[config.mk]
export PLATFORM = asap7
export DESIGN_NAME = mul_div_unit
export DESIGN_NICKNAME = d
export VERILOG_FILES = /design/src/rtl/mul_div_unit.sv
export SDC_FILE = /design/constraint.sdc
export NUM_CORES = 1
export LEC_CHECK = 0
export BUFFER_PORTS_ARGS = -buffer_cell BUFx2_ASAP7_75t_R
export CAP_MARGIN = 10
export CORE_ASPECT_RATIO = 1.5
export CORE_UTILIZATION = 40
export CORNER = BC
export DETAILED_ROUTE_END_ITERATION = 10
export PLACE_DENSITY = 0.58
export REMOVE_ABC_BUFFERS = 1
export SLEW_MARGIN = 30
export SYNTH_ARGS = -nofsm -noshare
export SYNTH_HDL_FRONTEND = slang
export SYNTH_SLANG_ARGS = --single-unit
[constraint.sdc]
# times in ps, capacitances in fF
create_clock -name clk_i -period 550 [get_ports clk_i]
set_input_delay 27.5 -clock clk_i [delete_from_list [all_inputs] [get_ports clk_i]]
set_output_delay 27.5 -clock clk_i [all_outputs]
set_load 0.5 [all_outputs]
[src/rtl/mul_div_unit.sv]
// mul_div_unit: iterative RV32M multiply/divide unit for the MEM stage.
//
// A request is accepted in IDLE on start_i. Multiplies and regular divides
// spend 32 cycles in CALC (one shift-add or restoring step per cycle), then
// one cycle in DONE with done_o high. Divide-by-zero and signed overflow
// skip CALC and go straight to DONE. All arithmetic runs on unsigned
// magnitudes; signs are reapplied only when the result is registered.
//
// State table:
//   state | meaning
//   IDLE  | waiting for start_i
//   CALC  | 32 iteration cycles, busy_o high
//   DONE  | result_o valid, done_o high for one cycle
//
// Ports:
//   clk_i     in   1   rising-edge clock
//   reset_i   in   1   synchronous active-high reset
//   start_i   in   1   request strobe
//   op_i      in   3   RV32M funct3
//   a_i       in   32  rs1 operand
//   b_i       in   32  rs2 operand
//   busy_o    out  1   stall request, high while in CALC
//   done_o    out  1   result-valid pulse, high while in DONE
//   result_o  out  32  result, held until the next DONE or reset

module mul_div_unit (
  input  logic        clk_i,
  input  logic        reset_i,
  input  logic        start_i,
  input  logic [2:0]  op_i,
  input  logic [31:0] a_i,
  input  logic [31:0] b_i,
  output logic        busy_o,
  output logic        done_o,
  output logic [31:0] result_o
);

  typedef enum logic [1:0] {
    ST_IDLE = 2'd0,
    ST_CALC = 2'd1,
    ST_DONE = 2'd2
  } state_t;

  state_t      r_state;
  logic [4:0]  r_cnt;
  logic [2:0]  r_op;
  logic        r_neg_res;   // operand signs differ: negate product / quotient
  logic        r_neg_rem;   // dividend negative: negate remainder
  logic [63:0] r_mcand;
  logic [31:0] r_mplier;
  logic [63:0] r_acc;
  logic [31:0] r_quo;
  logic [31:0] r_rem;
  logic [31:0] r_divisor;
  logic        r_busy;
  logic        r_done;
  logic [31:0] r_result;

  // Request decode on the raw inputs (used only at the acceptance edge)
  logic        w_a_signed;
  logic        w_b_signed;
  logic        w_a_neg;
  logic        w_b_neg;
  logic [31:0] w_a_mag;
  logic [31:0] w_b_mag;
  logic        w_div_zero;
  logic        w_div_ovf;
  logic [31:0] w_fast_res;

  assign w_a_signed = (op_i == 3'b000) || (op_i == 3'b001) || (op_i == 3'b010) ||
                      (op_i == 3'b100) || (op_i == 3'b110);
  assign w_b_signed = (op_i == 3'b000) || (op_i == 3'b001) ||
                      (op_i == 3'b100) || (op_i == 3'b110);
  assign w_a_neg    = w_a_signed & a_i[31];
  assign w_b_neg    = w_b_signed & b_i[31];
  // 0x80000000 maps onto itself, which is the correct unsigned magnitude
  assign w_a_mag    = w_a_neg ? (~a_i + 32'd1) : a_i;
  assign w_b_mag    = w_b_neg ? (~b_i + 32'd1) : b_i;

  assign w_div_zero = op_i[2] && (b_i == 32'd0);
  assign w_div_ovf  = op_i[2] && !op_i[0] &&
                      (a_i == 32'h8000_0000) && (b_i == 32'hFFFF_FFFF);

  // op_i[1] separates REM/REMU from DIV/DIVU
  always_comb begin
    w_fast_res = 32'd0;
    if (w_div_zero) begin
      w_fast_res = op_i[1] ? a_i : 32'hFFFF_FFFF;
    end else begin
      w_fast_res = op_i[1] ? 32'd0 : 32'h8000_0000;
    end
  end

  // One iteration step; both datapaths advance every CALC cycle and the
  // latched op picks which one is used at the end.
  logic [63:0] w_acc_nxt;
  logic [32:0] w_rem_sh;
  logic        w_ge;
  logic [31:0] w_rem_diff;
  logic [31:0] w_rem_nxt;
  logic [31:0] w_quo_nxt;

  assign w_acc_nxt  = r_mplier[0] ? (r_acc + r_mcand) : r_acc;
  assign w_rem_sh   = {r_rem, r_quo[31]};
  assign w_ge       = (w_rem_sh >= {1'b0, r_divisor});
  // When w_ge holds the true difference is below the divisor, so a 32-bit
  // modular subtract is exact.
  assign w_rem_diff = w_rem_sh[31:0] - r_divisor;
  assign w_rem_nxt  = w_ge ? w_rem_diff : w_rem_sh[31:0];
  assign w_quo_nxt  = {r_quo[30:0], w_ge};

  // Sign correction of the final step
  logic [63:0] w_prod_s;
  logic [31:0] w_quo_s;
  logic [31:0] w_rem_s;
  logic [31:0] w_calc_res;

  assign w_prod_s = r_neg_res ? (~w_acc_nxt + 64'd1) : w_acc_nxt;
  assign w_quo_s  = r_neg_res ? (~w_quo_nxt + 32'd1) : w_quo_nxt;
  assign w_rem_s  = r_neg_rem ? (~w_rem_nxt + 32'd1) : w_rem_nxt;

  always_comb begin
    w_calc_res = 32'd0;
    case (r_op)
      3'b000:                 w_calc_res = w_prod_s[31:0];
      3'b001, 3'b010, 3'b011: w_calc_res = w_prod_s[63:32];
      3'b100, 3'b101:         w_calc_res = w_quo_s;
      default:                w_calc_res = w_rem_s;
    endcase
  end

  always_ff @(posedge clk_i) begin
    if (reset_i) begin
      r_state   <= ST_IDLE;
      r_cnt     <= 5'd0;
      r_op      <= 3'd0;
      r_neg_res <= 1'b0;
      r_neg_rem <= 1'b0;
      r_mcand   <= 64'd0;
      r_mplier  <= 32'd0;
      r_acc     <= 64'd0;
      r_quo     <= 32'd0;
      r_rem     <= 32'd0;
      r_divisor <= 32'd0;
      r_busy    <= 1'b0;
      r_done    <= 1'b0;
      r_result  <= 32'd0;
    end else begin
      case (r_state)
        ST_IDLE: begin
          if (start_i) begin
            r_op      <= op_i;
            r_neg_res <= w_a_neg ^ w_b_neg;
            r_neg_rem <= w_a_neg;
            r_mcand   <= {32'd0, w_a_mag};
            r_mplier  <= w_b_mag;
            r_acc     <= 64'd0;
            r_quo     <= w_a_mag;
            r_rem     <= 32'd0;
            r_divisor <= w_b_mag;
            r_cnt     <= 5'd0;
            if (w_div_zero || w_div_ovf) begin
              r_result <= w_fast_res;
              r_state  <= ST_DONE;
              r_done   <= 1'b1;
            end else begin
              r_state  <= ST_CALC;
              r_busy   <= 1'b1;
            end
          end
        end
        ST_CALC: begin
          r_acc    <= w_acc_nxt;
          r_mcand  <= {r_mcand[62:0], 1'b0};
          r_mplier <= {1'b0, r_mplier[31:1]};
          r_quo    <= w_quo_nxt;
          r_rem    <= w_rem_nxt;
          if (r_cnt == 5'd31) begin
            r_result <= w_calc_res;
            r_state  <= ST_DONE;
            r_busy   <= 1'b0;
            r_done   <= 1'b1;
          end else begin
            r_cnt <= r_cnt + 5'd1;
          end
        end
        ST_DONE: begin
          r_state <= ST_IDLE;
          r_done  <= 1'b0;
        end
        default: begin
          r_state <= ST_IDLE;
          r_busy  <= 1'b0;
          r_done  <= 1'b0;
        end
      endcase
    end
  end

  assign busy_o   = r_busy;
  assign done_o   = r_done;
  assign result_o = r_result;

endmodule

After elaboration in Yosys (flattened, before gate mapping). Cells that the tools add are included.

Register bits after elaboration: 302. Bits in latches: 0. RAM bits: 0. Bits in read-only memories: 0. Bits of input ports: 70. Output and inout port bits: 34. Word-level logic and storage cells: 117. Memories: 0.

$add $sub $neg: 8. $mul: 0. Div/mod/pow operators: 0. $lt $le $gt $ge: 1. Eq/ne operators: 19. Shifts and indexed selects: 0. Muxes and demuxes: 40. Bitwise logic cells: 9. Reductions and logical operators: 26.

Operators with widths (count): $mux 32 (14); $mux 64 (4); $pmux 32 s2 (4); $pmux 64 s2 (2); $add 32x1->32 const B (4); $not 32->32 (4); $pmux 32 s3 (1); $add 64x1->64 const B (1); $add 64x64->64 (1); $eq 32x32->1 const B (2); $not 64->64 (1); $ge 33x32->1 (1); $logic_not 32->1 (1); $sub 32x32->32 (1); $eq 3x3->1 const B (4); $mux 5 (2); $ne 2x2->1 const B (5); $pmux 5 s2 (1); $eq 3x2->1 const B (3); $reduce_and 4->1 (2); $logic_or 1x1->1 (7); $eq 3x1->1 const B (2); $logic_not 3->1 (2); $mux 1 (6); 19 further kinds (28).

Logic depth before layout (Yosys ltp). Gate-level depths: netlist of run 1.

Word-level depth: 9. Mapped depth: 19. Gate-level depth less buffers: 17.

Worst setup path before layout of run 1. Ideal clock, no wire load.

Path kind: reg-to-reg. Start: register r_acc[0]. End: register r_result[7] (netlist: result_o[7]). Setup time: 10.1 ps. Data arrival time: 467.5 ps. Data required time: 539.9 ps. Slack: 72.4 ps. Stages on the path, launching flop included: 19. Buffers on the path: 1. Period minus slack after synthesis: 477.6 ps. Cells stage by stage: DFFHQNx1 > BUFx2 > NOR2x1 > FAx1 > OAI21x1 > AO221x1 > NAND3x1 > OA211x2 > AO221x1 > OA211x2 > AND5x1 > AND5x1 > AND4x1 > AND4x1 > AO21x1 > XOR2x2 > AO221x1 > OA211x2 > OA211x2.

Cells in the longest elaborated chain, start to end: 8.

Ends and longest elaborated chain: start: declaration (line 51) `logic [63:0] r_acc;`; start signal: assignment (line 173) `r_acc <= w_acc_nxt;`; $add 64x64->64 (line 103) `assign w_acc_nxt = r_mplier[0] ? (r_acc + r_mcand) : r_acc;`; $mux 64 (*) (line 103); $not 64->64 (line 118) `assign w_prod_s = r_neg_res ? (~w_acc_nxt + 64'd1) : w_acc_nxt;`; $add 64x1->64 (line 118); $mux 64 (*) (line 118); $pmux 32 s3 (*) (line 124) `case (r_op)`; $mux 32 (*) (line 178) `if (r_cnt == 5'd31) begin`; $pmux 32 s2 (*) (line 149) `case (r_state)`; end signal: assignment (line 163) `r_result <= w_fast_res;`; end signal: assignment (line 179) `r_result <= w_calc_res;`; end: declaration (line 57) `logic [31:0] r_result;`.

Mark *: on every way between the ends. The rest lies on a longest branch, timed or not. The select of a mux whose other input is x is not followed. A chain may end at the register's enable or synchronous reset.

Worst setup path after layout of run 1.
Start: register r_mcand[2]. End: register r_result[19] (netlist: result_o[19]).

Cells in the longest elaborated chain, start to end: 8.

Ends and longest elaborated chain: start: declaration (line 49) `logic [63:0] r_mcand;`; start signal: assignment (line 155) `r_mcand <= {32'd0, w_a_mag};`; start signal: assignment (line 174) `r_mcand <= {r_mcand[62:0], 1'b0};`; $add 64x64->64 (*) (line 103); $mux 64 (*) (line 103); $not 64->64 (line 118); $add 64x1->64 (line 118); $mux 64 (*) (line 118); $pmux 32 s3 (*) (line 124); $mux 32 (*) (line 178); $pmux 32 s2 (*) (line 149).

Marks and branches as above.

==> flow_summary.json, run 1 <==
{
  "finalCriticalPeriod_ps": 519,
  "cts_tree": "built",
  "synthCells": 3815,
  "netlist_top_cells_area": "DFFHQNx1 (19%), AND2x2 (7.3%), XNOR2x2 (7.3%)",
  "rows": 154,
  "intPower_mw": 4.00,
  "drt_pass1_iterations": 5,
  "initial_utilization": 0.401,
  "power_density_nw_per_um2": 15100,
  "io_pins": 104,
  "globalplace.congestion": 0.658,
  "crit_family": "compound AO/OA/AOI/OAI gates",
  "cp-end-kind": "flop",
  "cp_slowest_cell": "DFFHQNx1",
  "power.switching_mw": 3.33,
  "setup_tns_ps": 0,
  "final_area_um2": 487,
  "die_y_um": 43.7,
  "clkLatencyLatePin_ps": 78,
  "pre_cts_slack_ps": 35.5,
  "synth_ff_type": "DFFHQNx1",
  "worstMarginPinSlew_ps": 229,
  "crit_type": "reg2reg",
  "placed_cell_area_um2": 468,
  "yosys.area.top_type": "DFFHQNx1",
  "grt_max_degree": 101,
  "ys_seq_area_frac": 0.190,
  "maxCapViolCount": 0,
  "finClkSkew_ps": 13.1,
  "clock.fmax_mhz": 1930,
  "hold_viol": 0,
  "io_buffers": 103,
  "grt_overflow": 0,
  "cts_resized": 0,
  "setup_viol": 0,
  "routed_wl_um": 14900,
  "startpoint_type": "flop",
  "power.share.switching": 0.454,
  "cts_setup_buffers": 0,
  "finalMaxSlewViolations": 0,
  "p_total_mw": 7.34,
  "crit_fanout": 11,
  "required_ps": 612,
  "ant_nets": 0,
  "synth-seq-cells": 302,
  "avgViaCountPerCell": 8.95,
  "netlist_area_um2": 463,
  "first_global_vias": 33000,
  "mostFrequentLayoutCells": "AND2x2 (387), DFFHQNx1 (300), AO21x1 (271)",
  "drive_gt1_frac": 0.427,
  "n_fill_cell": 6020,
  "cts_buffers": 18,
  "setup_slack_ps": 30.9,
  "dp.cells": 4092,
  "drc": 0,
  "wl_per_cell_um": 3.51,
  "cts.hold.buffers_added": 115,
  "register_area_um2": 88.1,
  "synth-async-reset-ratio": 0,
  "synth.distinct_cells": 45,
  "critical_path_arrival_ps": 581,
  "drt_first_iter_violations": 835,
  "die_x_um": 29.8,
  "clockBufferDepth": 3,
  "coreArea_um2": 1150,
  "dieArea_um2": 1300,
  "syn2layout_area_growth_pct": 5.07,
  "grt_first_pass_wirelength_um": 21000,
  "pwr-share-comb": 0.724,
  "path_buf_inv": 0,
  "yosys_warnings": 1,
  "period_share": 0.944,
  "cp_cell_sequence": "AOI211x1 > AO211x2 > AO21x1 > AOI211x1 > OA211x2 > NOR3x1 > AO221x1 > NOR2x1 > AND5x1 > NAND2x1 > OR4x1 > OA21x2 > XOR2x2 > AO221x1 > AO32x1",
  "leakagePower_nw": 339,
  "num_vias": 38000,
  "outcome": "completed",
  "p_clk_frac": 0.105,
  "synth_top_area_share": 0.190,
  "antenna_cells": 0,
  "cts_root_buffer": "BUFx8",
  "slew_headroom": 0.285,
  "multi_input_area_um2": 345,
  "ir_worst_vdd_mv": 8.31,
  "avgSynthCellArea_um2": 0.121,
  "pwr-share-seq": 0.171,
  "slowest_delay_ps": 70,
  "grtUsageTotal": 0.132,
  "hpwlAfterDp_um": 11700,
  "rsz0062_at_grt": "no",
  "finalNonFillerCells": 4241,
  "mostFrequentLayoutCell": "AND2x2",
  "hp-class": "in2reg",
  "cts_max_level": 1,
  "nNetsFinal": 3915,
  "clock-sinks": 302,
  "cts.clk_slew.worst_paths_ps": 16
}
worst paths after layout:
path	slack, ps	end	cells past startpoint	startpoint
max	31	result_o[19]	15	r_mcand[2]
min	3	r_mplier[24]	4	reset_i
max reg2reg	31	result_o[19]	15	r_mcand[2]
min reg2reg	37	r_divisor[1]	1	r_divisor[1]
per-layer routing:
metal | GRT usage | wire length (um) | up-vias
M7 | 0 | 0 | -
M5 | 0.0368 | 649 | 0
M3 | 0.315 | 8200 | 2073
M1 | - | - | 13900
M4 | 0.0225 | 1260 | 286
M6 | 0 | 0 | 0
M2 | 0.259 | 4790 | 21600
kinds of logic after synthesis:
logic type	share of synthesized area
buf+inv	0.0661
xor+xnor	0.127
simple gates	0.273
fa+ha+maj	0.0148
flops	0.190
compound gates	0.329
synth_stat cells, drive strengths merged (2+ instances only):
cell / instances
AND2: 388
AND3: 131
AND4: 119
AND5: 36
AO21: 271
AO211: 27
AO22: 18
AO221: 90
AO222: 5
AO31: 11
AO32: 99
AOI21: 49
AOI211: 50
AOI22: 25
AOI221: 10
BUF: 290
DFFHQN: 302
FA: 2
INV: 208
MAJ: 49
NAND2: 208
NAND3: 25
NOR2: 126
NOR3: 16
OA21: 189
OA211: 89
OA22: 53
OA31: 11
OAI21: 99
OAI22: 136
OR2: 121
OR3: 119
OR4: 44
OR5: 30
XNOR2: 211
XOR2: 155
power groups by stage:
stage / Sequential, mW / Clock (mW) / Combinational, mW
after floorplan: 1.33 / 0 / 5.18
after global placement: 1.29 / 0 / 5.22
after detailed placement: 1.29 / 0 / 5.23
after CTS: 1.26 / 0.771 / 5.26
after global routing: 1.27 / 0.794 / 5.46
final: 1.26 / 0.769 / 5.31
layout make-up:
cell class	count	share of cell area
clock buffer	25	0.0155
clock inverter	7	0.00401
inverter	208	0.0188
multi-input combinational	3015	0.708
sequential	302	0.181
tap	386	0.0231
timing repair buffer	298	0.0496
through the flow:
stage | hold slack, ps | utilization
global route | 1.76 | 0.422
global placement | 35.9 | 0.405
floorplan | 22.2 | -
detailed placement | 36.3 | 0.406
CTS | 0.150 | 0.421
finish | 2.57 | 0.422
tightest hold or removal path, stage by stage:
cell,delay (ps)
BUFx2,10
BUFx2,17
BUFx6f,24
OAI21x1,9
state kept, by name (all words and copies together), names as in the netlist:
name,flops
r_mcand,64
r_state,2
r_neg_res,1
done_o,1
r_acc,64
r_divisor,32
busy_o,1
r_op,3
result_o,32
r_cnt,5
r_mplier,32
r_rem,32
r_quo,32
r_neg_rem,1
No activity file was read; power rests on OpenSTA's default activity.
==> run 2, diff against run 1 <==
--- a/config.mk
+++ b/config.mk
@@ -11,7 +11,7 @@
 export CORE_UTILIZATION = 40
 export CORNER = BC
 export DETAILED_ROUTE_END_ITERATION = 10
-export PLACE_DENSITY = 0.58
+export PLACE_DENSITY = 0.63
 export REMOVE_ABC_BUFFERS = 1
 export SLEW_MARGIN = 30
 export SYNTH_ARGS = -nofsm -noshare
==> flow_summary.json, run 2 (synthesized netlist as in run 1, its figures left out) <==
{
  "power.share.switching": 0.456,
  "finalMaxSlewViolations": 0,
  "required_ps": 609,
  "grtUsageTotal": 0.129,
  "hold_viol": 0,
  "path_buf_inv": 0,
  "die_x_um": 29.8,
  "crit_fanout": 7,
  "dp.cells": 4093,
  "cts_max_level": 1,
  "routed_wl_um": 14600,
  "cp_cell_sequence": "XOR2x2 > AND4x1 > AO21x1 > AOI211x1 > OAI21x1 > AO21x1 > XOR2x2 > AND4x1 > AND5x1 > NAND2x1 > OR4x1 > OA21x2 > XOR2x2 > AO221x1 > AO32x1",
  "ir_worst_vdd_mv": 7.35,
  "clockBufferDepth": 3,
  "rows": 154,
  "worstMarginPinSlew_ps": 207,
  "first_global_vias": 33100,
  "ant_nets": 0,
  "coreArea_um2": 1150,
  "mostFrequentLayoutCell": "AND2x2",
  "fin_hold_ws_ps": 5.34,
  "slew_headroom": 0.352,
  "critPathMostFrequentCell": "XOR2x2",
  "p_clk_frac": 0.096,
  "setup_tns_ps": 0,
  "drc": 0,
  "grt_max_degree": 86,
  "pwr-share-comb": 0.733,
  "hp-class": "in2reg",
  "cts_root_buffer": "BUFx8",
  "p_total_mw": 7.32,
  "finClkSkew_ps": 10.9,
  "num_vias": 38500,
  "cts_setup_buffers": 0,
  "drive_gt1_frac": 0.428,
  "cp_slowest_cell": "DFFHQNx1",
  "setup_slack_ps": 23.3,
  "hpwlAfterDp_um": 11500,
  "grt_overflow": 0,
  "placed_cell_area_um2": 468,
  "finalCriticalPeriod_ps": 527,
  "clock-sinks": 302,
  "regToRegStartpoint": "r_acc[4]",
  "cts.clk_slew.worst_paths_ps": 18,
  "postLayoutCoreUtil": 0.421,
  "setup_viol": 0,
  "clock.fmax_mhz": 1900,
  "finalNonFillerCells": 4242,
  "die_y_um": 43.7,
  "pre_cts_slack_ps": 29.8,
  "avgViaCountPerCell": 9.08,
  "leakagePower_nw": 339,
  "power.switching_mw": 3.34,
  "mostFrequentLayoutCells": "AND2x2 (387), DFFHQNx1 (300), AO21x1 (271)",
  "rsz0062_at_grt": "no",
  "min-delay-start": "a_i[8]",
  "crit_type": "reg2reg",
  "critical_path_arrival_ps": 586,
  "nNetsFinal": 3916,
  "startpoint_type": "flop",
  "n_fill_cell": 5872,
  "io_pins": 104,
  "crit_start": "r_acc[4]",
  "cp-end-kind": "flop",
  "syn2layout_area_growth_pct": 4.91,
  "globalplace.congestion": 0.666,
  "antenna_cells": 0,
  "slowest_delay_ps": 56,
  "cts_tree": "built",
  "top_regs": "r_acc x64, r_mcand x64",
  "outcome": "completed",
  "maxCapViolCount": 0,
  "crit_family": "compound AO/OA/AOI/OAI gates",
  "initial_utilization": 0.401,
  "pwr-share-seq": 0.171,
  "final_area_um2": 486,
  "cts_buffers": 18,
  "drt_first_iter_violations": 879,
  "period_share": 0.958,
  "wl_per_cell_um": 3.44,
  "dieArea_um2": 1300,
  "io_buffers": 103,
  "clkLatencyLatePin_ps": 76,
  "grt_first_pass_wirelength_um": 20600,
  "drt_pass1_iterations": 7,
  "intPower_mw": 3.98,
  "power_density_nw_per_um2": 15100
}
## run 2: path summary, 6_finish.rpt
| check | to | slack, ps | cells past startpoint |
|---|---|---|---|
| hold reg to reg | r_divisor[1] | 36 | 1 |
| setup reg to reg | result_o[19] | 23 | 15 |
| setup / recovery | result_o[19] | 23 | 15 |
| hold / removal | result_o[8] | 5 | 4 |
## run 2: routing by layer
layer	vias up	routed length (um)	track usage
M7	-	32	0.00170
M4	270	1340	0.0213
M5	10	635	0.0384
M3	2403	7930	0.303
M1	14000	-	-
M6	10	4	0.000379
M2	21900	4650	0.257
## run 2: power groups by stage
| stage | Combinational [mW] | Clock [mW] | Sequential [mW] |
|---|---|---|---|
| global placement | 5.26 | 0 | 1.28 |
| floorplan | 5.18 | 0 | 1.33 |
| CTS | 5.29 | 0.701 | 1.25 |
| global route | 5.51 | 0.726 | 1.26 |
| finish | 5.37 | 0.702 | 1.25 |
| detailed placement | 5.26 | 0 | 1.28 |
## run 2: worst register-to-register path, delay by kind of cell (launching register included)
family | cells | stage delay (ps)
AOI/OAI and AO/OA | 7 | 199
xor gates and xnor gates | 3 | 95
DFF | 1 | 56
and+or+nand+nor | 5 | 164
## run 2: what timing repair did
item / CTS / global route
hold buffers: 111 / 0
endpoints found under the hold margin: 110 / 0
gates resized for setup: 0 / 0
## run 2: final cells by class
| type | count | area (um^2) | share of cell area |
|---|---|---|---|
| multi-input combinational | 3015 | 345 | 0.709 |
| sequential | 302 | 88.1 | 0.181 |
| timing repair buffer | 299 | 24.6 | 0.0505 |
| tap | 386 | 11.3 | 0.0232 |
| inverter | 208 | 9.14 | 0.0188 |
| clock buffer | 23 | 6.52 | 0.0134 |
| clock inverter | 9 | 1.79 | 0.00369 |
==> run 3, diff against run 2 <==
==> constraint.sdc (replaced) <==
# times in ps, capacitances in fF
create_clock -name clk_i -period 550 [get_ports clk_i]
set_input_delay 137.5 -clock clk_i [delete_from_list [all_inputs] [get_ports clk_i]]
set_output_delay 137.5 -clock clk_i [all_outputs]
set_load 0.5 [all_outputs]
==> flow_summary.json, run 3 (synthesized netlist as in run 1, its figures left out) <==
{
  "startpoint_type": "flop",
  "cts_setup_buffers": 0,
  "syn2layout_area_growth_pct": 3.82,
  "top_regs": "r_acc x64, r_mcand x64",
  "ant_nets": 0,
  "hp-class": "reg2reg",
  "globalplace.congestion": 0.670,
  "leakagePower_nw": 338,
  "setup_tns_ps": 0,
  "cts_tree": "built",
  "cts_root_buffer": "BUFx8",
  "drt_first_iter_violations": 762,
  "wl_m2_um": 4590,
  "maxCapViolCount": 0,
  "mostFrequentLayoutCells": "AND2x2 (387), DFFHQNx1 (300), AO21x1 (271)",
  "grt_max_degree": 76,
  "m4RoutedLength_um": 1370,
  "slew_headroom": 0.398,
  "r2r_slack_ps": 28,
  "pwr-share-comb": 0.731,
  "drc": 0,
  "required_ps": 611,
  "crit_fanout": 8,
  "wl_per_cell_um": 3.47,
  "drive_gt1_frac": 0.418,
  "antenna_cells": 0,
  "crit_type": "reg2reg",
  "clock-sinks": 302,
  "pwr-share-seq": 0.170,
  "timing.rr.end": "result_o[22]",
  "dieArea_um2": 1300,
  "cts_buffers": 19,
  "clkLatencyLatePin_ps": 74,
  "worst_hold_path.endpoint": "r_divisor[1]",
  "die_x_um": 29.8,
  "die_y_um": 43.7,
  "num_vias": 37800,
  "use_m4": 0.0234,
  "clockBufferDepth": 3,
  "cts_max_level": 1,
  "hold_viol": 0,
  "register_area_um2": 88.1,
  "rr_worst_depth": 17,
  "clock.fmax_mhz": 1920,
  "avgViaCountPerCell": 9.06,
  "nNetsFinal": 3850,
  "rsz0062_at_grt": "no",
  "finalMaxSlewViolations": 0,
  "p_clk_frac": 0.098,
  "power.share.switching": 0.456,
  "routed_wl_um": 14500,
  "first_global_vias": 32800,
  "mostFrequentLayoutCell": "AND2x2",
  "setup_viol": 0,
  "initial_utilization": 0.401,
  "power_density_nw_per_um2": 15100,
  "drt_pass1_iterations": 4,
  "wl_m3_um": 7910,
  "placed_cell_area_um2": 472,
  "intPower_mw": 3.95,
  "cts_resized": 0,
  "grt-busiest-layer": "M3",
  "grtUsagem2": 0.252,
  "grt_use_m3": 0.302,
  "grtUsageTotal": 0.128,
  "regToRegStartpoint": "r_acc[1]",
  "rows": 154,
  "multi_input_area_um2": 345,
  "cp-end-kind": "flop",
  "hpwlAfterDp_um": 11500,
  "min-delay-start": "r_divisor[1]",
  "io_buffers": 103,
  "final_area_um2": 481,
  "finClkSkew_ps": 9.08,
  "n_fill_cell": 5943,
  "grt_overflow": 0,
  "period_share": 0.949,
  "coreArea_um2": 1150,
  "io_pins": 104,
  "outcome": "completed",
  "power.switching_mw": 3.31,
  "finalCriticalPeriod_ps": 522,
  "hold_depth": 1,
  "grt_first_pass_wirelength_um": 20400,
  "critical_path_arrival_ps": 582,
  "cts.clk_slew.worst_paths_ps": 15,
  "cts.hold.buffers_added": 0,
  "ir_worst_vdd_mv": 9.13,
  "worstMarginPinSlew_ps": 193
}
run 3: changes by cell type in the layout (fill, tap and decap cells not counted), moves of 2 or more:
cell / change
BUFx16f: -3
BUFx2: -110
BUFx6f: +2
BUFx3: +46
run 3: area by class of cell:
type / instances / area share
Clock buffer: 24 / 0.0137
Clock inverter: 8 / 0.00343
Inverter: 208 / 0.0190
Multi-Input combinational cell: 3015 / 0.716
Sequential cell: 302 / 0.183
Tap cell: 386 / 0.0234
Timing Repair Buffer: 232 / 0.0408
run 3: worst max-delay path by stage:
stage	from	to	slack, ps	cells after the start
4_1_cts	r_acc[1]	result_o[22]	31	17
3_3_place_gp	b_i[4]	result_o[23]	-34	16
2_1_floorplan	r_state[1]	r_cnt[3]	-386	5
3_5_place_dp	b_i[4]	result_o[23]	-36	16
6_report	r_acc[1]	result_o[22]	28	17
5_1_grt	r_acc[1]	result_o[22]	18	17
run 3: layer usage:
metal | share of wire | vias to the layer above
M5 | 0.044 | 2
M3 | 0.55 | 2240
M4 | 0.094 | 249
M1 | - | 13800
M7 | 0 | -
M6 | 0 | 2
M2 | 0.32 | 21500
run 3: power by group through the flow:
stage                     logic, mW  registers (mW)  clock network, mW
after floorplan                5.18            1.33                  0
after global placement         5.24            1.27                  0
after detailed placement       5.26            1.27                  0
after CTS                      5.27            1.24              0.713
after global routing           5.46            1.25              0.735
final                          5.31            1.24              0.712
run 3: per-stage QoR:
stage	hold slack (ps)	power [mW]	cells	setup slack (ps)	utilization
2_1_floorplan	34.4	6.51	3525	-386	-
3_3_place_gp	35.5	6.51	4142	-34.5	0.409
3_5_place_dp	36.1	6.52	4142	-36.3	0.409
4_1_cts	36.4	7.22	4174	31.3	0.416
5_1_grt	38.2	7.44	4175	17.5	0.417
6_report	36.3	7.26	4175	28.1	0.417
run 3: worst max-delay path: stages (launching register included):
cell and delay [ps]:
DFFHQNx1 56, INVx1 17, FAx1 28, OAI21x1 18
AO221x1 34, NAND3x1 26, OA211x2 25, AO221x1 36
OA211x2 25, AND5x1 32, AND5x1 32, AND4x1 30
AND4x1 34, AND3x1 27, AND5x1 35, AO21x1 14
AO21x1 15, AO32x1 18
